`src/rtl/trap_controller.sv`:
```
// Machine-mode trap sequencer: arbitrates ECALL/EBREAK, M-mode interrupts and MRET, then drains.
// Optional TRAP_VECTORED_EN: interrupts use mtvec vectored mode when mtvec[1:0]==2'b01.
module trap_controller #(
  parameter int FLUSH_CYCLES = 2,
  parameter int XLEN         = 32
) (
  input  logic            clk,
  input  logic            rst,
  input  logic [2:0]      irq_pending,
  input  logic [2:0]      mie_bits,
  input  logic            mstatus_mie,
  input  logic            mstatus_mpie,
  input  logic            ex_valid,
  input  logic [XLEN-1:0] ex_pc,
  input  logic            ecall_exception,
  input  logic            ebreak_exception,
  input  logic            mret_instruction,
  input  logic [XLEN-1:0] mtvec,
  input  logic [XLEN-1:0] mepc,
  output logic            interrupt_pending,
  output logic [XLEN-1:0] interrupt_cause,
  output logic            trap_redirect,
  output logic [XLEN-1:0] trap_target,
  output logic            csr_trap_we,
  output logic [XLEN-1:0] csr_mepc_wdata,
  output logic [XLEN-1:0] csr_mcause_wdata,
  output logic            mstatus_we,
  output logic            mstatus_mie_next,
  output logic            mstatus_mpie_next,
  output logic            busy
);

  typedef enum logic [1:0] {IDLE, ENTRY, RETURN, DRAIN} state_t;

  localparam logic [XLEN-1:0] CAUSE_ECALL  = XLEN'(11);
  localparam logic [XLEN-1:0] CAUSE_EBREAK = XLEN'(3);
  localparam logic [XLEN-1:0] CAUSE_MEI    = {1'b1, (XLEN-1)'(11)};
  localparam logic [XLEN-1:0] CAUSE_MSI    = {1'b1, (XLEN-1)'(3)};
  localparam logic [XLEN-1:0] CAUSE_MTI    = {1'b1, (XLEN-1)'(7)};

  state_t          state;
  logic [3:0]      drain_cnt;

  logic [2:0]      irq_active;
  logic            irq_eligible;
  logic            take_trap;
  logic            take_irq;
  logic            take_mret;
  logic [XLEN-1:0] sel_cause;
  logic [XLEN-1:0] base_target;
  logic [XLEN-1:0] entry_target;
  logic            unused_low_bits;

  assign unused_low_bits = ^{ex_pc[1:0], mepc[1:0], mtvec[1:0]};
  assign base_target     = {mtvec[XLEN-1:2], 2'b00};

  // Exceptions outrank interrupts; an interrupt outranks MRET, which re-executes afterwards.
  always_comb begin
    irq_active   = irq_pending & mie_bits;
    irq_eligible = mstatus_mie & (|irq_active) & ex_valid;
    take_irq     = 1'b0;
    take_mret    = 1'b0;
    take_trap    = 1'b1;
    sel_cause    = '0;
    if (ex_valid && ecall_exception) begin
      sel_cause = CAUSE_ECALL;
    end else if (ex_valid && ebreak_exception) begin
      sel_cause = CAUSE_EBREAK;
    end else if (irq_eligible) begin
      take_irq  = 1'b1;
      sel_cause = irq_active[2] ? CAUSE_MEI : (irq_active[0] ? CAUSE_MSI : CAUSE_MTI);
    end else if (ex_valid && mret_instruction) begin
      take_mret = 1'b1;
      take_trap = 1'b0;
    end else begin
      take_trap = 1'b0;
    end
  end

  always_comb begin
    entry_target = base_target;
`ifdef TRAP_VECTORED_EN
    if (take_irq && mtvec[1:0] == 2'b01)
      entry_target = base_target + XLEN'({sel_cause[4:0], 2'b00});
`endif
  end

  always_ff @(posedge clk) begin
    if (rst) begin
      state             <= IDLE;
      drain_cnt         <= '0;
      interrupt_pending <= 1'b0;
      interrupt_cause   <= '0;
      trap_redirect     <= 1'b0;
      trap_target       <= '0;
      csr_trap_we       <= 1'b0;
      csr_mepc_wdata    <= '0;
      csr_mcause_wdata  <= '0;
      mstatus_we        <= 1'b0;
      mstatus_mie_next  <= 1'b0;
      mstatus_mpie_next <= 1'b0;
      busy              <= 1'b0;
    end else begin
      // Strobes are single-cycle: they only rise on the edge leaving IDLE.
      interrupt_pending <= 1'b0;
      trap_redirect     <= 1'b0;
      csr_trap_we       <= 1'b0;
      mstatus_we        <= 1'b0;
      case (state)
        IDLE: begin
          if (take_trap) begin
            state             <= ENTRY;
            busy              <= 1'b1;
            interrupt_cause   <= sel_cause;
            interrupt_pending <= take_irq;
            csr_trap_we       <= 1'b1;
            csr_mepc_wdata    <= {ex_pc[XLEN-1:2], 2'b00};
            csr_mcause_wdata  <= sel_cause;
            mstatus_we        <= 1'b1;
            mstatus_mie_next  <= 1'b0;
            mstatus_mpie_next <= mstatus_mie;
            trap_redirect     <= 1'b1;
            trap_target       <= entry_target;
          end else if (take_mret) begin
            state             <= RETURN;
            busy              <= 1'b1;
            interrupt_cause   <= '0;
            mstatus_we        <= 1'b1;
            mstatus_mie_next  <= mstatus_mpie;
            mstatus_mpie_next <= 1'b1;
            trap_redirect     <= 1'b1;
            trap_target       <= {mepc[XLEN-1:2], 2'b00};
          end
        end
        ENTRY, RETURN: begin
          state     <= DRAIN;
          drain_cnt <= 4'(FLUSH_CYCLES);
        end
        DRAIN: begin
          // Counter hits zero on the same edge that returns to IDLE: FLUSH_CYCLES drain cycles.
          drain_cnt <= drain_cnt - 4'd1;
          if (drain_cnt <= 4'd1) begin
            state     <= IDLE;
            busy      <= 1'b0;
            drain_cnt <= '0;
          end
        end
        default: state <= IDLE;
      endcase
    end
  end

endmodule

```
`config.mk`:
```
export PLATFORM = ihp-sg13g2
export DESIGN_NAME = trap_controller
export DESIGN_NICKNAME = d
export VERILOG_FILES = /design/src/rtl/trap_controller.sv
export SDC_FILE = /design/constraint.sdc
export NUM_CORES = 1
export LEC_CHECK = 0
export BUFFER_PORTS_ARGS = -buffer_cell sg13g2_buf_2
export CORE_MARGIN = 17
export CORE_UTILIZATION = 40
export CTS_CLUSTER_DIAMETER = 150
export DETAILED_ROUTE_END_ITERATION = 8
export PLACE_DENSITY = 0.77
export SETUP_SLACK_MARGIN = 0.15
export SYNTH_ARGS = -nofsm -noshare
export SYNTH_HDL_FRONTEND = slang
export SYNTH_SLANG_ARGS = --single-unit
```
`constraint.sdc`:
```
create_clock -name clk -period 1.2 [get_ports clk]
set_input_delay 0.24 -clock clk [delete_from_list [all_inputs] [get_ports clk]]
set_output_delay 0.24 -clock clk [all_outputs]
set_load 0.03 [all_outputs]
```
`ihp-sg13g2_excerpts/config.mk`:
```
# Some lines of ihp-sg13g2/config.mk
# A value set with ?= is a default, which the design's own settings replace.
export DONT_USE_CELLS += \
sg13g2_lgcp_1 \
sg13g2_sighold \
sg13g2_slgcp_1 \
sg13g2_dfrbp_2
export IO_PLACER_V ?= Metal2
export IO_PLACER_H ?= Metal3
export CORE_MARGIN ?= 17.5
export PLACE_DENSITY ?= 0.65
export MIN_ROUTING_LAYER    ?= Metal2
export MAX_ROUTING_LAYER    ?= Metal5
```
`ihp-sg13g2_excerpts/tech.lef`:
```
# Some lines of ihp-sg13g2/lef/sg13g2_tech.lef
LAYER Metal1
  TYPE ROUTING ;
  DIRECTION HORIZONTAL ;
  PITCH 0.42 ;
  WIDTH 0.16 ;
END Metal1
LAYER Metal2
  TYPE ROUTING ;
  DIRECTION VERTICAL ;
  PITCH 0.48 ;
  WIDTH 0.20 ;
END Metal2
LAYER Metal3
  TYPE ROUTING ;
  DIRECTION HORIZONTAL ;
  PITCH 0.42 ;
  WIDTH 0.20 ;
END Metal3
LAYER Metal4
  TYPE ROUTING ;
  DIRECTION VERTICAL ;
  PITCH 0.48 ;
  WIDTH 0.20 ;
END Metal4
LAYER Metal5
  TYPE ROUTING ;
  DIRECTION HORIZONTAL ;
  PITCH 0.42 ;
  WIDTH 0.20 ;
END Metal5
# Some lines of ihp-sg13g2/lef/sg13g2_stdcell.lef
SITE CoreSite
  CLASS CORE ;
  SIZE 0.48 BY 3.78 ;
END CoreSite
```
`ihp-sg13g2_excerpts/setRC.tcl`:
```
# Some lines of ihp-sg13g2/setRC.tcl
# Resistance in kohm and capacitance in pF, per um of wire. Final timing uses extracted values instead.
set_layer_rc -layer Metal2 -resistance 2.53519E-03 -capacitance 1.69121E-04
set_layer_rc -layer Metal3 -resistance 1.54329E-03 -capacitance 1.82832E-04
set_layer_rc -layer Metal4 -resistance 6.31424E-04 -capacitance 1.66454E-04
set_layer_rc -layer Metal5 -resistance 6.84051E-04 -capacitance 8.57431E-05
set_wire_rc -signal -resistance 2.07259E-03 -capacitance 1.73072E-04
set_wire_rc -clock -resistance 2.48603E-03 -capacitance 1.44812E-04
```
`ihp-sg13g2_excerpts/cells.lib`:
```
/* Excerpt of the cell library that the flow read, with its values unchanged. Cells: for some kinds
   of gate, the type with the most total area after synthesis of run 1. Some cells of the worst
   setup path after layout of run 1 are included. Delay tables are given for some arcs of that path,
   cut to the rows and columns near its slews and loads. Of an arc's conditions, only those that set
   its delay on the path are kept. Other cells, attributes and tables are omitted. */
/* ihp-sg13g2/lib/sg13g2_stdcell_typ_1p20V_25C.lib */
library (sg13g2_stdcell_typ_1p20V_25C) {
  delay_model : table_lookup;
  capacitive_load_unit (1,pf);
  leakage_power_unit : "1pW";
  time_unit : "1ns";
  voltage_unit : "1V";
  input_threshold_pct_fall : 50;
  input_threshold_pct_rise : 50;
  nom_temperature : 25;
  nom_voltage : 1.2;
  output_threshold_pct_fall : 50;
  output_threshold_pct_rise : 50;
  slew_lower_threshold_pct_fall : 20;
  slew_lower_threshold_pct_rise : 20;
  slew_upper_threshold_pct_fall : 80;
  slew_upper_threshold_pct_rise : 80;
  operating_conditions (sg13g2_stdcell_typ_1p20V_25C) {
    process : 1;
    temperature : 25;
    voltage : 1.2;
  }
  lu_table_template (TIMING_DELAY_7x7ds1) {
    variable_1 : input_net_transition;
    variable_2 : total_output_net_capacitance;
  }
  cell (sg13g2_a21oi_2) {
    area : 14.5152;
    pin (Y) {
      direction : "output";
      function : "!((A1*A2)+B1)";
      timing () {
        related_pin : "A1";
        timing_sense : negative_unate;
        timing_type : combinational;
        cell_fall (TIMING_DELAY_7x7ds1) {
          index_1 ("0.174, 0.3294, 0.6408");
          index_2 ("0.001, 0.0468, 0.078");
          values ( \
            "0.0806653, 0.212489, 0.280869", \
            "0.103948, 0.270867, 0.350547", \
            "0.136403, 0.357858, 0.45845" \
          );
        }
      }
    }
    pin (A1) {
      direction : "input";
      capacitance : 0.00581304;
    }
    pin (A2) {
      direction : "input";
      capacitance : 0.00608028;
    }
    pin (B1) {
      direction : "input";
      capacitance : 0.00564011;
    }
  }
  cell (sg13g2_a221oi_1) {
    area : 14.5152;
    cell_leakage_power : 157.856;
    pin (Y) {
      direction : "output";
      function : "!((A1*A2)+(B1*B2)+C1)";
      timing () {
        related_pin : "A1";
        timing_sense : negative_unate;
        timing_type : combinational;
        when : "(A2 * !B1 * !B2 * !C1)";
        cell_fall (TIMING_DELAY_7x7ds1) {
          index_1 ("0.0186, 0.0966");
          index_2 ("0.001, 0.0234");
          values ( \
            "0.0513112, 0.151401", \
            "0.0874307, 0.193523" \
          );
        }
      }
    }
    pin (A1) {
      direction : "input";
      capacitance : 0.00296655;
    }
    pin (A2) {
      direction : "input";
      capacitance : 0.00300247;
    }
    pin (B1) {
      direction : "input";
      capacitance : 0.00292453;
    }
    pin (B2) {
      direction : "input";
      capacitance : 0.00302059;
    }
    pin (C1) {
      direction : "input";
      capacitance : 0.0028559;
    }
  }
  cell (sg13g2_a22oi_1) {
    area : 10.8486;
    pin (Y) {
      direction : "output";
      function : "!((A1*A2)+(B1*B2))";
      timing () {
        related_pin : "A2";
        timing_sense : negative_unate;
        timing_type : combinational;
        when : "(A1 * B1)";
        cell_rise (TIMING_DELAY_7x7ds1) {
          index_1 ("0.0186, 0.0966, 0.174");
          index_2 ("0.0234, 0.039");
          values ( \
            "0.19217, 0.281642", \
            "0.225951, 0.315976", \
            "0.254308, 0.345001" \
          );
        }
      }
    }
    pin (A1) {
      direction : "input";
      capacitance : 0.00310361;
    }
    pin (A2) {
      direction : "input";
      capacitance : 0.00309569;
    }
    pin (B1) {
      direction : "input";
      capacitance : 0.00303787;
    }
    pin (B2) {
      direction : "input";
      capacitance : 0.00301539;
    }
  }
  cell (sg13g2_buf_1) {
    area : 7.2576;
    cell_leakage_power : 110.317;
    pin (X) {
      direction : "output";
      function : "A";
    }
    pin (A) {
      direction : "input";
      capacitance : 0.00226339;
    }
  }
  cell (sg13g2_buf_2) {
    area : 9.072;
    pin (X) {
      direction : "output";
      function : "A";
      timing () {
        related_pin : "A";
        timing_sense : positive_unate;
        timing_type : combinational;
        cell_rise (TIMING_DELAY_7x7ds1) {
          index_1 ("0.0186, 0.0966");
          index_2 ("0.001, 0.0468, 0.078");
          values ( \
            "0.0560683, 0.126202, 0.169967", \
            "0.0935084, 0.164723, 0.20844" \
          );
        }
      }
    }
    pin (A) {
      direction : "input";
      capacitance : 0.00261926;
    }
  }
  cell (sg13g2_buf_8) {
    area : 23.5872;
    pin (X) {
      direction : "output";
      function : "A";
      timing () {
        related_pin : "A";
        timing_sense : positive_unate;
        timing_type : combinational;
        cell_rise (TIMING_DELAY_7x7ds1) {
          index_1 ("0.0966, 0.174");
          index_2 ("0.001, 0.1872");
          values ( \
            "0.0936785, 0.167695", \
            "0.118276, 0.194256" \
          );
        }
      }
    }
    pin (A) {
      direction : "input";
      capacitance : 0.00856578;
    }
  }
  cell (sg13g2_dfrbpq_1) {
    area : 48.9888;
    cell_leakage_power : 510.516;
    pin (Q) {
      direction : "output";
      function : "IQ";
    }
    pin (CLK) {
      direction : "input";
      capacitance : 0.00276968;
    }
    pin (D) {
      direction : "input";
      capacitance : 0.00141962;
    }
    pin (RESET_B) {
      direction : "input";
      capacitance : 0.00508666;
    }
    ff (IQ,IQN) {
      clear : "RESET_B'";
      clocked_on : "CLK";
      next_state : "D";
    }
  }
  cell (sg13g2_nand2_1) {
    area : 7.2576;
    cell_leakage_power : 81.2456;
    pin (Y) {
      direction : "output";
      function : "!(A*B)";
    }
    pin (A) {
      direction : "input";
      capacitance : 0.00288593;
    }
    pin (B) {
      direction : "input";
      capacitance : 0.00297812;
    }
  }
  cell (sg13g2_nor3_1) {
    area : 9.072;
    pin (Y) {
      direction : "output";
      function : "!(A+B+C)";
      timing () {
        related_pin : "C";
        timing_sense : negative_unate;
        timing_type : combinational;
        cell_rise (TIMING_DELAY_7x7ds1) {
          index_1 ("0.0186, 0.0966");
          index_2 ("0.001, 0.0234");
          values ( \
            "0.05497, 0.255903", \
            "0.079928, 0.28532" \
          );
        }
      }
    }
    pin (A) {
      direction : "input";
      capacitance : 0.00301098;
    }
    pin (B) {
      direction : "input";
      capacitance : 0.00302226;
    }
    pin (C) {
      direction : "input";
      capacitance : 0.00289876;
    }
  }
  cell (sg13g2_o21ai_1) {
    area : 9.072;
    pin (Y) {
      direction : "output";
      function : "!((A1+A2)*B1)";
      timing () {
        related_pin : "A1";
        timing_sense : negative_unate;
        timing_type : combinational;
        cell_rise (TIMING_DELAY_7x7ds1) {
          index_1 ("0.0186, 0.0966");
          index_2 ("0.001, 0.0234");
          values ( \
            "0.0668415, 0.223627", \
            "0.0953483, 0.256032" \
          );
        }
      }
    }
    pin (A1) {
      direction : "input";
      capacitance : 0.00337155;
    }
    pin (A2) {
      direction : "input";
      capacitance : 0.0033406;
    }
    pin (B1) {
      direction : "input";
      capacitance : 0.00320963;
    }
  }
}
```
After elaboration in Yosys (flattened, before gate mapping)
Cells that the tools add are included.
- register bits after elaboration: 138
- input bits: 110
- output and inout port bits: 135
- logic and storage cells: 71
- add/subtract/negate cells: 1
- $lt $le $gt $ge: 1
- equality and inequality tests: 5
- muxes and demuxes: 32
- bitwise logic cells: 5
- reductions and logical operators: 15
- operators with widths (kind ; number):
    $mux 32 ; 7
    $mux 1 ; 16
    $mux 4 ; 2
    $pmux 4 s2 ; 1
    $mux 2 ; 3
    $pmux 2 s3 ; 1
    $reduce_and 2->1 ; 3
    $reduce_bool 2->1 ; 3
    $reduce_or 5->1 ; 1
    $eq 2x2->1 const B ; 2
    $le 4x1->1 const B ; 1
    $reduce_or 2->1 ; 2
    $sub 4x1->4 const B ; 1
    $and 3x3->3 ; 1
    $logic_and 1x1->1 ; 3
    $mux 3 ; 1
    $ne 3x3->1 const B ; 1
    $reduce_and 3->1 ; 1
    $reduce_or 3->1 ; 1
    $and 1x1->1 ; 2
    $eq 2x1->1 const B ; 1
    $logic_not 2->1 ; 1
    $ne 2x2->1 const B ; 1
    $not 1->1 ; 2
    $pmux 1 s2 ; 1

Longest topological paths before layout
Gate-level depths: netlist of run 1.
- depth in word-level cells: 10
- mapped depth: 7
- depth with buffers taken out: 5

Worst setup path before layout of run 1
No wires, ideal clock.
- path kind: input port to flip-flop
- from: in mie_bits[2]
- to: reg trap_target[10]
- setup time: 130 ps
- data arrival time: 987 ps
- required time: 1070 ps
- slack: 83 ps
- cell stages on the path: 7
- buffers on the path: 2
- cell sequence: a22oi_1 > a21oi_2 > o21ai_1 > buf_4 > buf_8 > a221oi_1 > nor3_1
- cells in the longest elaborated chain, start to end: 9
- elaborated cells on any way between the ends: 13
- classes of those cells: mux (7); bitwise (3); reduce/logical (3)
- ends and longest elaborated chain (what ; line ; source):
    start, declared ; 10 ; input logic [2:0] mie_bits,
    $and 3x3->3 (*) ; 59 ; irq_active = irq_pending & mie_bits;
    $reduce_or 3->1 (*) ; 60 ; irq_eligible = mstatus_mie & (|irq_active) & ex_valid;
    $and 1x1->1 (*) (2 in a row) ; 60 ;
    $mux 1 ; 69 ; end else if (irq_eligible) begin
    $mux 1 ; 67 ; end else if (ex_valid && ebreak_exception) begin
    $mux 1 ; 65 ; if (ex_valid && ecall_exception) begin
    $reduce_bool 2->1 (no line) ; n/a ;
    $reduce_and 2->1 (no line) ; n/a ;
    end signal, assigned ; 123 ; trap_target <= entry_target;
    end signal, assigned ; 132 ; trap_target <= {mepc[XLEN-1:2], 2'b00};
    end, declared ; 23 ; output logic [XLEN-1:0] trap_target,
Every way passes the cells marked *; elsewhere a longest branch is shown, timed or not.
A chain may end at the register's enable or synchronous reset.

Worst setup path in the final report of run 1
- from: in mie_bits[2]
- to: reg trap_target[3]
Same word-level chain as after synthesis.

The excerpt's cells in the synthesized netlist of run 1
- instances and area (cell type ; number ; area (µm²)):
    dfrbpq_1 ; 80 ; 3919.1
    buf_1 ; 79 ; 573.4
    nand2_1 ; 72 ; 522.5
    a221oi_1 ; 30 ; 435.5
    nor3_1 ; 37 ; 335.7
    buf_8 ; 6 ; 141.5
    buf_2 ; 9 ; 81.6
    o21ai_1 ; 9 ; 81.6
    a21oi_2 ; 2 ; 29.0
    a22oi_1 ; 1 ; 10.8
    types not in the excerpt (15) ; 145 ; 1242.9
    all cells ; 470 ; 7373.7

Cell delays on the worst setup path of the routed design of run 1
Extracted parasitics: loads include the wires, and delays are computed at the effective capacitance, not at the whole load.
- path kind: input port to flip-flop
- input arrival: 0.2400 ns
- arc by arc (cell type ; arc ; edge in and out ; input wire delay (ns) ; input slew (ns) ; fanout ; load capacitance (pF) ; arc delay (ns)):
    buf_2 ; A->X ; fall->fall ; 0.0000 ; 0.0001 ; 2 ; 0.0086 ; 0.0626
    a22oi_1 ; A2->Y ; fall->rise ; 0.0001 ; 0.0254 ; 4 ; 0.0242 ; 0.1996
    a21oi_2 ; A1->Y ; rise->fall ; 0.0005 ; 0.2314 ; 3 ; 0.0130 ; 0.1273
    o21ai_1 ; A1->Y ; fall->rise ; 0.0002 ; 0.0880 ; 1 ; 0.0113 ; 0.1659
    buf_8 ; A->X ; rise->rise ; 0.0001 ; 0.1445 ; 6 ; 0.0474 ; 0.1274
    buf_2 ; A->X ; rise->rise ; 0.0009 ; 0.0406 ; 4 ; 0.0177 ; 0.0922
    a221oi_1 ; A1->Y ; rise->fall ; 0.0002 ; 0.0467 ; 1 ; 0.0038 ; 0.0773
    nor3_1 ; C->Y ; fall->rise ; 0.0000 ; 0.0731 ; 1 ; 0.0051 ; 0.1094
- data arrival time: 1.2036 ns
- required time: 1.3884 ns
- slack: 0.1848 ns

==> results of run 1 <==
through the flow:
stage / std cells / setup slack (ps) / instance area, um2 / util
after global routing: 790 / 138 / 10700 / 0.596
final: 790 / 185 / 10700 / 0.596
after CTS: 780 / 153 / 10500 / 0.588
after global placement: 763 / -96.7 / 10100 / 0.566
after detailed placement: 763 / -142 / 10100 / 0.566
after floorplan: 606 / 102 / 8470 / -
layout by cell type (no fill, tap or decap):
cell type  instances
and2_1            31
o21ai_1            9
dfrbpq_2           2
and4_1             1
dfrbpq_1          78
a221oi_1          30
inv_1              3
nand2_1           57
nor3_2             2
and2_2             1
a21oi_2            3
a21oi_1           46
nand2b_1           3
nor3_1            35
nand2_2           15
buf_8             36
nor2b_1            2
a22oi_1            1
buf_1             42
nor2_2             1
or2_1              3
tielo             58
a21o_1             2
nand3_1            3
nor2_1            44
buf_16             1
nand4_1            1
buf_2            195
tiehi             80
buf_4              5
layout make-up:
type	instances	area, um2	share of cell area
Clock buffer	17	392	0.0367
Inverter	3	16.3	0.00153
Multi-Input combinational cell	290	2690	0.252
Sequential cell	80	3920	0.368
Tie cell	138	1000	0.0939
Timing Repair Buffer	262	2650	0.248
layer usage:
| metal | track usage | wire length, um | vias up |
|---|---|---|---|
| Metal5 | 0 | 17 | - |
| Metal4 | 0 | 273 | 4 |
| Metal3 | 0.153 | 9370 | 74 |
| Metal2 | 0.203 | 9510 | 1714 |
| Metal1 | - | - | 2104 |
state kept, by name, summed over array words and instances (netlist names):
name	flops
busy	1
csr_mcause_wdata	4
interrupt_cause	4
mstatus_we	1
mstatus_mpie_next	1
drain_cnt	4
csr_trap_we	1
state	2
trap_target	30
csr_mepc_wdata	30
interrupt_pending	1
mstatus_mie_next	1
report_power, final:
group,total (W),internal [W],switching (W)
registers,0.00401,0.00393,0.0000828
clock network,0.00168,0.00100,0.000675
logic,0.00143,0.000577,0.000848
worst min-delay path by stage:
stage          slack, ps               start  cells past startpoint                  to
2_1_floorplan        260        drain_cnt[3]                      2        drain_cnt[3]
3_3_place_gp         280        drain_cnt[3]                      2        drain_cnt[3]
3_5_place_dp         280  csr_mepc_wdata[20]                      2  csr_mepc_wdata[20]
4_1_cts               60                 rst                      2     trap_target[17]
5_1_grt               40           ex_pc[13]                      3  csr_mepc_wdata[13]
6_report              80                 rst                      2     trap_target[17]
kinds of logic (layout without fill, tap and decap cells):
logic type | after synthesis | after routing | share of synthesized area
other cells | 2 | 138 | 0.00197
simple gates | 199 | 199 | 0.218
flops | 80 | 80 | 0.531
buf+inv | 98 | 282 | 0.112
compound gates | 91 | 91 | 0.137
timing repair:
item	CTS	global route
setup buffers	0	10
resized for setup	1	11
hold endpoints to repair	0	0
pin swaps	0	7
hold buffers	0	0
setup endpoints to repair	19	53
==> run metrics, run 1 <==
CP required 1390 ps; vias in the first global route a little over 4,000; Tapcells 0; largest net degree at the start of global routing 17; CP Class primary input to register; R2R Path End trap_target[24]; Final ANT Viol Nets 0; Startpoint Class primary input; Worst EP arrival 1200 ps; Worst Skew just over 4 ps; worst-margin pin slew between 200 and 250 ps; cell mode on critical path buf_2; Max Fclk roughly 990 MHz; Hold Path Class primary input to register; max-slew violation count 0; failing checks max-fanout violations; first-pass GRT wire length 28,500 um; share of layout cells above drive strength 1 0.330; Routed wire per std cell 24.3 um; total power 0.00711 W; P&R area growth vs syn 44.7%; clock sink count 80; VDD IR max between 10 and 15 mV; Synth top area share 0.531; status finished, violations left; power per cell area 667 mW/mm2; placed wire-length estimate 16,100 um; worst-path cell chain buf_2 -> a22oi_1 -> a21oi_2 -> o21ai_1 -> buf_8 -> buf_2 -> a221oi_1 -> nor3_1; gr usage total 0.0880; prevailing post-synth register cell dfrbpq_1; cell with the most instances after synthesis dfrbpq_1; buffers added on ports 180; num rows 35; Worst setup EP type register; crit-path leading delay family compound AO/OA/AOI/OAI gates; Critical Path Slowest Stage Cell a22oi_1; pins over their fanout limit 1; Setup Viol. Count Final 0; synthesized instance count 470; DR vias between 3,000 and 4,000; CP peak stage delay 200 ps; Final #Nets 902; synth unique cells 25; Synth area leaders dfrbpq_1, buf_1, nand2_1; final worst path period need 1020 ps; clk slew on worst S/H paths 30 ps; area of the die approximately 0.029 mm2; Leak between 500 and 600 nW; clock latency on the worst-skew pair 330 ps; 1st-iter DRT viols 221; Longest Clk Path Bufs 2; flops & latches, synth 80; Hold Fails Final Rpt 0; top cells by count, synth dfrbpq_1, buf_1, nand2_1; H-tree lvl count 4; Tcrit/Tclk final 0.846; CP Depth 8; Vias/cell between 4 and 5; leading area contributor after synthesis dfrbpq_1; CP max FO 6; slew margin rel. 0.908; CTS tree done; yosys warns 1; Die Height between 150 and 200 um; Root Driver buf_4; DRC violations left 0; GPL Wtd Cong a little under 0.6; FF-to-FF setup slack between 150 and 200 ps; # IOs 245; RR Startpoint state[1]; R2R depth 7; initial core utilization 0.412; initial antenna violation count 0; synthesized area between 0.007 and 0.008 mm2; layout filler cell count about 980; CP endpoint trap_target[3]; RSZ-0062 raised after global routing yes; Setup TNS 0 ps; post-synthesis area per instance ~16 um2; CTS Buf Count 17; antenna cells 0; TritonRoute pass-1 iters 4; remaining global-route overflow 0; WL final around 19,000 um; max_cap viols 0; Worst Setup SP mie_bits[2]; Buf/Inv on CP 3; Core Region roughly 0.018 mm2; die width roughly 170 um; hold slack 76.9 ps; register area share after synthesis 0.531
(Power assumes the default switching activity.)
==> run 2: changes to the inputs <==
- ABC_AREA: unset -> 1
- PLACE_DENSITY: 0.77 -> 0.78
- clock period: 1.2 -> 0.9 ns (I/O delays scaled with it)
==> run 2 against run 1 <==
The run ends with max-fanout violations, negative setup slack unresolved; final cell count is 28% higher; clock power is 130% higher; global-route usage is 0.40 points higher; largest cell class is now buffers; die area is 8.6% higher; clock skew is 4.1 ps higher.
==> run metrics, run 2 <==
status finished, violations left (unchanged); failing checks max-fanout violations, negative setup slack (was max-fanout violations); Synth top area share 0.480 (was 0.531); hold_buf cts 0 (unchanged); Setup TNS -1110 ps (was 0 ps); Worst Skew 8.25 ps (was 4.10 ps); synthesized instance count 606 (was 470); share of layout cells above drive strength 1 0.466 (was 0.330); Reg area 0.00405 mm2 (was 0.00392 mm2); slew margin rel. 0.923 (was 0.908); Setup Viol. Count Final 50 (was 0); largest net degree at the start of global routing 17 (unchanged); commonest non-fill, non-tap cell in the layout buf_2 (unchanged); post-synthesis area per instance 13.5 um2 (was 15.7 um2); top cells by count, synth nand2_1, buf_1, dfrbpq_1 (was dfrbpq_1, buf_1, nand2_1); prevailing post-synth register cell dfrbpq_1 (unchanged); commonest non-fill, non-tap cells in the layout buf_2, buf_1, buf_8, nand2_1, tiehi (was buf_2, tiehi, dfrbpq_1, tielo, nand2_1); Startpoint Class register (was primary input); Core Region 0.0199 mm2 (was 0.0179 mm2); Largest regs csr_mepc_wdata x30, trap_target x30 (unchanged); multi-input logic area 0.00351 mm2 (was 0.00269 mm2); Hold Fails Final Rpt 0 (unchanged); CP peak stage delay 190 ps (was 200 ps); CP Class register to register (was primary input to register); die width 177 um (was 170 um); worst-margin pin slew 193 ps (was 231 ps); vias in the first global route 4,768 (was 4,138); WL final 24,100 um (was 19,200 um); max_cap viols 0 (unchanged); Root Driver buf_8 (was buf_4); Worst setup EP type register (unchanged); crit-path leading delay family buffers and inverters (was compound AO/OA/AOI/OAI gates); hold slack 73.0 ps (was 76.9 ps); gr usage total 0.0919 (was 0.0880); max-slew violation count 0 (unchanged); num rows 37 (was 35); final worst path period need between 900 and 1000 ps; initial core utilization 0.410 (was 0.412); Final #Nets 1,126 (was 902); total power 0.0139 W (was 0.00711 W); CTS tree done (unchanged); synth unique cells 23 (was 25); leading area contributor after synthesis dfrbpq_1 (unchanged); buffers added on ports 180 (unchanged); pins over their fanout limit 1 (unchanged); yosys warns 1 (unchanged); first-pass GRT wire length 32,400 um (was 28,500 um); GPL Wtd Cong 0.583 (was 0.589); area of the die 0.0313 mm2 (was 0.0288 mm2); Leak 503 nW (was 515 nW); Max Fclk approximately 1000 MHz; Buf/Inv on CP 4 (was 3); final worst slack -78.9 ps (was 185 ps); TritonRoute pass-1 iters 4 (unchanged); clock sink count 80 (unchanged); Tcrit/Tclk final 1.09; Routed wire per std cell 23.7 um (was 24.3 um); remaining global-route overflow 0 (unchanged); power per cell area 943 mW/mm2 (was 667 mW/mm2); antenna cells 0 (unchanged); placed insts 917 (was 763); VDD IR max 8.12 mV (was 10.2 mV); Die Height 177 um (was 170 um); register area share after synthesis 0.480 (was 0.531); cell with the most instances after synthesis nand2_1 (was dfrbpq_1); H-tree lvl count 4 (unchanged); Worst EP arrival 1130 ps (was 1200 ps); synthesized area 0.00817 mm2 (was 0.00737 mm2); layout filler cell count 808 (was 983); DRC violations left 0 (unchanged); Tapcells 0 (unchanged); clock latency on the worst-skew pair 290 ps (was 330 ps); Post-Layout Cell Count 1,014 (was 790); # IOs 245 (unchanged); Hold Path Class primary input to register (unchanged); CTS Buf Count 17 (unchanged); DR vias 4,859 (was 3,896); CP max FO 7 (was 6); Final ANT Viol Nets 0 (unchanged); Vias/cell 4.79 (was 4.93); initial antenna violation count 0 (unchanged); placed wire-length estimate 16,300 um (was 16,100 um); cell mode on critical path buf_8 (was buf_2); Synth area leaders dfrbpq_1, nand2_1, nand3_1 (was dfrbpq_1, buf_1, nand2_1); flops & latches, synth 80 (unchanged); Critical Path Slowest Stage Cell dfrbpq_2 (was a22oi_1); clk slew on worst S/H paths 30 ps (about the same); 1st-iter DRT viols 284 (was 221); worst-path cell chain nor2_2 -> buf_1 -> buf_2 -> buf_8 -> buf_8 -> nand3_1 -> a21oi_1 (was buf_2 -> a22oi_1 -> a21oi_2 -> o21ai_1 -> buf_8 -> buf_2 -> a221oi_1 -> nor3_1); RSZ-0062 raised after global routing yes (unchanged); CP required 1050 ps (was 1390 ps); Longest Clk Path Bufs 2 (unchanged); P&R area growth vs syn 80.9% (was 44.7%)
run 2: cell types whose count changed after synthesis, sizes merged, moves of 3 or more:
cell,change
nand3,+66
a221oi,-30
nor3,-37
inv,+41
nor2,+30
or2,-3
and2,-31
a21oi,-10
buf,+5
nand2,+107
run 2: layout make-up:
cell class                      count  area share
Tie cell                          138      0.0678
Timing Repair Buffer              355       0.353
Sequential cell                    80       0.274
Clock buffer                       17      0.0507
Multi-Input combinational cell    380       0.238
Inverter                           44      0.0168
run 2: final timing paths:
path,from,endpoint,slack (ps),cells past startpoint
worst max register to register,state[0],csr_mepc_wdata[3],-80,7
worst max-delay path,state[0],csr_mepc_wdata[3],-80,7
worst min-delay path,ex_pc[4],csr_mepc_wdata[4],70,3
worst min register to register,drain_cnt[3],drain_cnt[3],300,2
run 2: kinds of logic after synthesis:
logic type	synth area share
xor+xnor	0.00178
buf+inv	0.144
simple gates	0.320
other cells	0.00178
compound gates	0.0527
flops	0.480
run 2: worst reg2reg max path: cells and delay by family, from the launching register on:
family | cells | stage delay [ps]
buffers and inverters | 4 | 330
AND/OR/NAND/NOR | 2 | 220
flip-flops | 1 | 190
AO/OA/AOI/OAI | 1 | 110
run 2: metal layers:
| layer | track usage | wire (um) | vias up | share of wire |
|---|---|---|---|---|
| Metal1 | - | - | 2572 | - |
| Metal2 | 0.248 | 14000 | 2128 | 0.58 |
| Metal3 | 0.133 | 9120 | 155 | 0.38 |
| Metal4 | 0.000432 | 900 | 4 | 0.037 |
| Metal5 | 0 | 14 | - | 0.00058 |
run 2: timing repair:
| item | in CTS | in global routing |
|---|---|---|
| setup buffers | 42 | 38 |
| pin swaps | 57 | 50 |
| endpoints found under the setup margin | 157 | 157 |
| gates resized for setup | 273 | 134 |
run 2: per-stage QoR:
step,instance area [um2],setup WS [ps],utilization
after floorplan,9260,-115,-
after global placement,10900,-259,0.549
after detailed placement,10900,-324,0.549
after CTS,13700,-11.1,0.687
after global routing,14800,-141,0.741
final,14800,-78.9,0.741
run 2: report_power, final:
part	internal, W	switching [W]
Combinational	0.00241	0.00199
Clock	0.00265	0.00116
Sequential	0.00550	0.000235
Total	0.0106	0.00338
==> run 3: changes to the inputs <==
- MAX_ROUTING_LAYER: unset -> Metal4
- SETUP_SLACK_MARGIN: 0.15 -> unset
==> run 3 against run 2 <==
The run still ends with max-fanout violations, negative setup slack unresolved; largest power group unchanged; sequential power down 3%; utilization down 12 points; die area unchanged.
==> run metrics, run 3 (synthesis gave the netlist of run 2 again) <==
total power 0.0125 W (was 0.0139 W); routed length on Metal3 8400 um (was 9120 um); hold_buf cts 0 (unchanged); Routed wire per std cell 21.5 um (was 23.7 um); Final ANT Viol Nets 0 (unchanged); Hold Fails Final Rpt 0 (unchanged); share of layout cells above drive strength 1 0.383 (was 0.466); Vias/cell 4.56 (was 4.79); area of the die 0.0313 mm2 (unchanged); final worst path period need 971 ps (was 979 ps); RSZ-0062 raised after global routing yes (unchanged); Setup Viol. Count Final 47 (was 50); commonest non-fill, non-tap cell in the layout buf_2 (unchanged); Root Driver buf_8 (unchanged); Startpoint Class register (unchanged); gr usage total 0.115 (was 0.0919); first-pass GRT wire length 29,500 um (was 32,400 um); placed wire-length estimate 15,900 um (was 16,300 um); worst-path cell chain nor2_2 -> nand2_2 -> buf_8 -> buf_8 -> buf_16 -> buf_1 -> nor2_2 -> nor2_1 (was nor2_2 -> buf_1 -> buf_2 -> buf_8 -> buf_8 -> nand3_1 -> a21oi_1); CP Class register to register (unchanged); largest net degree at the start of global routing 17 (unchanged); crit-path leading delay family buffers and inverters (unchanged); WL final 20,100 um (was 24,100 um); initial antenna violation count 0 (unchanged); Critical Path Slowest Stage Cell dfrbpq_2 (unchanged); buffers added on ports 180 (unchanged); Core Region 0.0199 mm2 (unchanged); Worst Skew 12.5 ps (was 8.25 ps); CP max FO 8 (was 7); pre-CTS setup slack -264 ps (was -324 ps); # IOs 245 (unchanged); DR vias 4,258 (was 4,859); Worst EP arrival 1150 ps (was 1130 ps); final worst slack -71.4 ps (was -78.9 ps); CP required 1080 ps (was 1050 ps); Leak 558 nW (was 503 nW); hold slack 69.9 ps (was 73.0 ps); Max Fclk 1030 MHz (was 1020 MHz); clock sink count 80 (unchanged); Tcrit/Tclk final 1.08 (was 1.09); DRC violations left 0 (unchanged); failing checks max-fanout violations, negative setup slack (unchanged); clk slew on worst S/H paths 30 ps (about the same); clock latency on the worst-skew pair 300 ps (was 290 ps); Final #Nets 1,046 (was 1,126); status finished, violations left (unchanged); max_cap viols 0 (unchanged); remaining global-route overflow 0 (unchanged); Final Instance Area 0.0124 mm2 (was 0.0148 mm2); FF-to-FF setup slack -70 ps (was -80 ps); initial core utilization 0.410 (unchanged); 1st-iter DRT viols 154 (was 284); Metal4 wire len 178 um (was 900 um); Hold Path Class primary input to register (unchanged); Worst setup EP type register (unchanged); Metal2 wire length 11,500 um (was 14,000 um); CTS tree done (unchanged); commonest non-fill, non-tap cells in the layout buf_2, nand2_1, tiehi, dfrbpq_1, nand3_1 (was buf_2, buf_1, buf_8, nand2_1, tiehi); Longest Clk Path Bufs 2 (unchanged); pins over their fanout limit 1 (unchanged); max-slew violation count 0 (unchanged); antenna cells 0 (unchanged); power per cell area 1010 mW/mm2 (was 943 mW/mm2); CP peak stage delay 180 ps (was 190 ps); Die Height 177 um (unchanged); H-tree lvl count 4 (unchanged); VDD IR max 9.94 mV (was 8.12 mV); Tapcells 0 (unchanged); vias in the first global route 4,521 (was 4,768); CTS Buf Count 17 (unchanged); Largest regs csr_mepc_wdata x30, trap_target x30 (unchanged); die width 177 um (unchanged); worst-margin pin slew 169 ps (was 193 ps); slew margin rel. 0.933 (was 0.923); GPL Wtd Cong 0.737 (was 0.583); TritonRoute pass-1 iters 4 (unchanged); Buf/Inv on CP 4 (unchanged); num rows 37 (unchanged); P&R area growth vs syn 52.2% (was 80.9%); placed cell areas 0.0110 mm2 (was 0.0109 mm2)
run 3: cell count changes in the layout (fill, tap and decap cells not counted), moves of 2 or more:
cell,before,now
nand2_2,77,54
a21oi_2,8,4
nor2_2,51,42
buf_16,34,27
buf_4,8,6
buf_2,114,199
dfrbpq_1,6,78
buf_1,112,40
buf_8,104,20
dfrbpq_2,74,2
nand2_1,102,125
nor2_1,24,33
a21oi_1,31,35
run 3: power breakdown:
part           internal, W  total (W)  switching [W]
logic              0.00144    0.00319        0.00175
clock network      0.00265    0.00379        0.00113
registers          0.00540    0.00554       0.000136
total              0.00950     0.0125        0.00301
run 3: through the flow:
step,util,TNS [ps],cells
CTS,0.603,-1320,926
detailed placement,0.551,-15970,908
global placement,0.551,-15250,908
finish,0.623,-1000,934
global route,0.623,-3500,934
floorplan,-,-5620,742
run 3: path summary, 6_finish.rpt:
check	from	to	cells past startpoint
min reg2reg	drain_cnt[3]	drain_cnt[3]	2
min	ex_pc[28]	csr_mepc_wdata[28]	3
max reg2reg	state[0]	trap_target[31]	8
max	state[0]	trap_target[31]	8
run 3: timing repair:
item                                   4_1_cts  5_1_grt
endpoints found under the hold margin        0        0
setup endpoints to repair                   51       76
pin swaps                                   23       50
gates resized for setup                     45       65
setup buffers                                1        9
run 3: worst reg2reg max path: stages (launching register included):
cell and delay, ps:
dfrbpq_2 180, nor2_2 140, nand2_2 90, buf_8 100, buf_8 100, buf_16 80
buf_1 80, nor2_2 50, nor2_1 40
run 3: final cells by class:
type	instances	area [um2]
Inverter	44	250
Clock buffer	17	749
Timing Repair Buffer	275	3130
Multi-Input combinational cell	380	3370
Tie cell	138	1000
Sequential cell	80	3920
Fill cell	1073	7510
run 3: per-layer routing:
metal	up-vias	share of wire	GRT usage
Metal1	2417	-	-
Metal2	1798	0.57	0.212
Metal3	43	0.42	0.130
Metal4	0	0.0089	0
Metal5	-	0	-
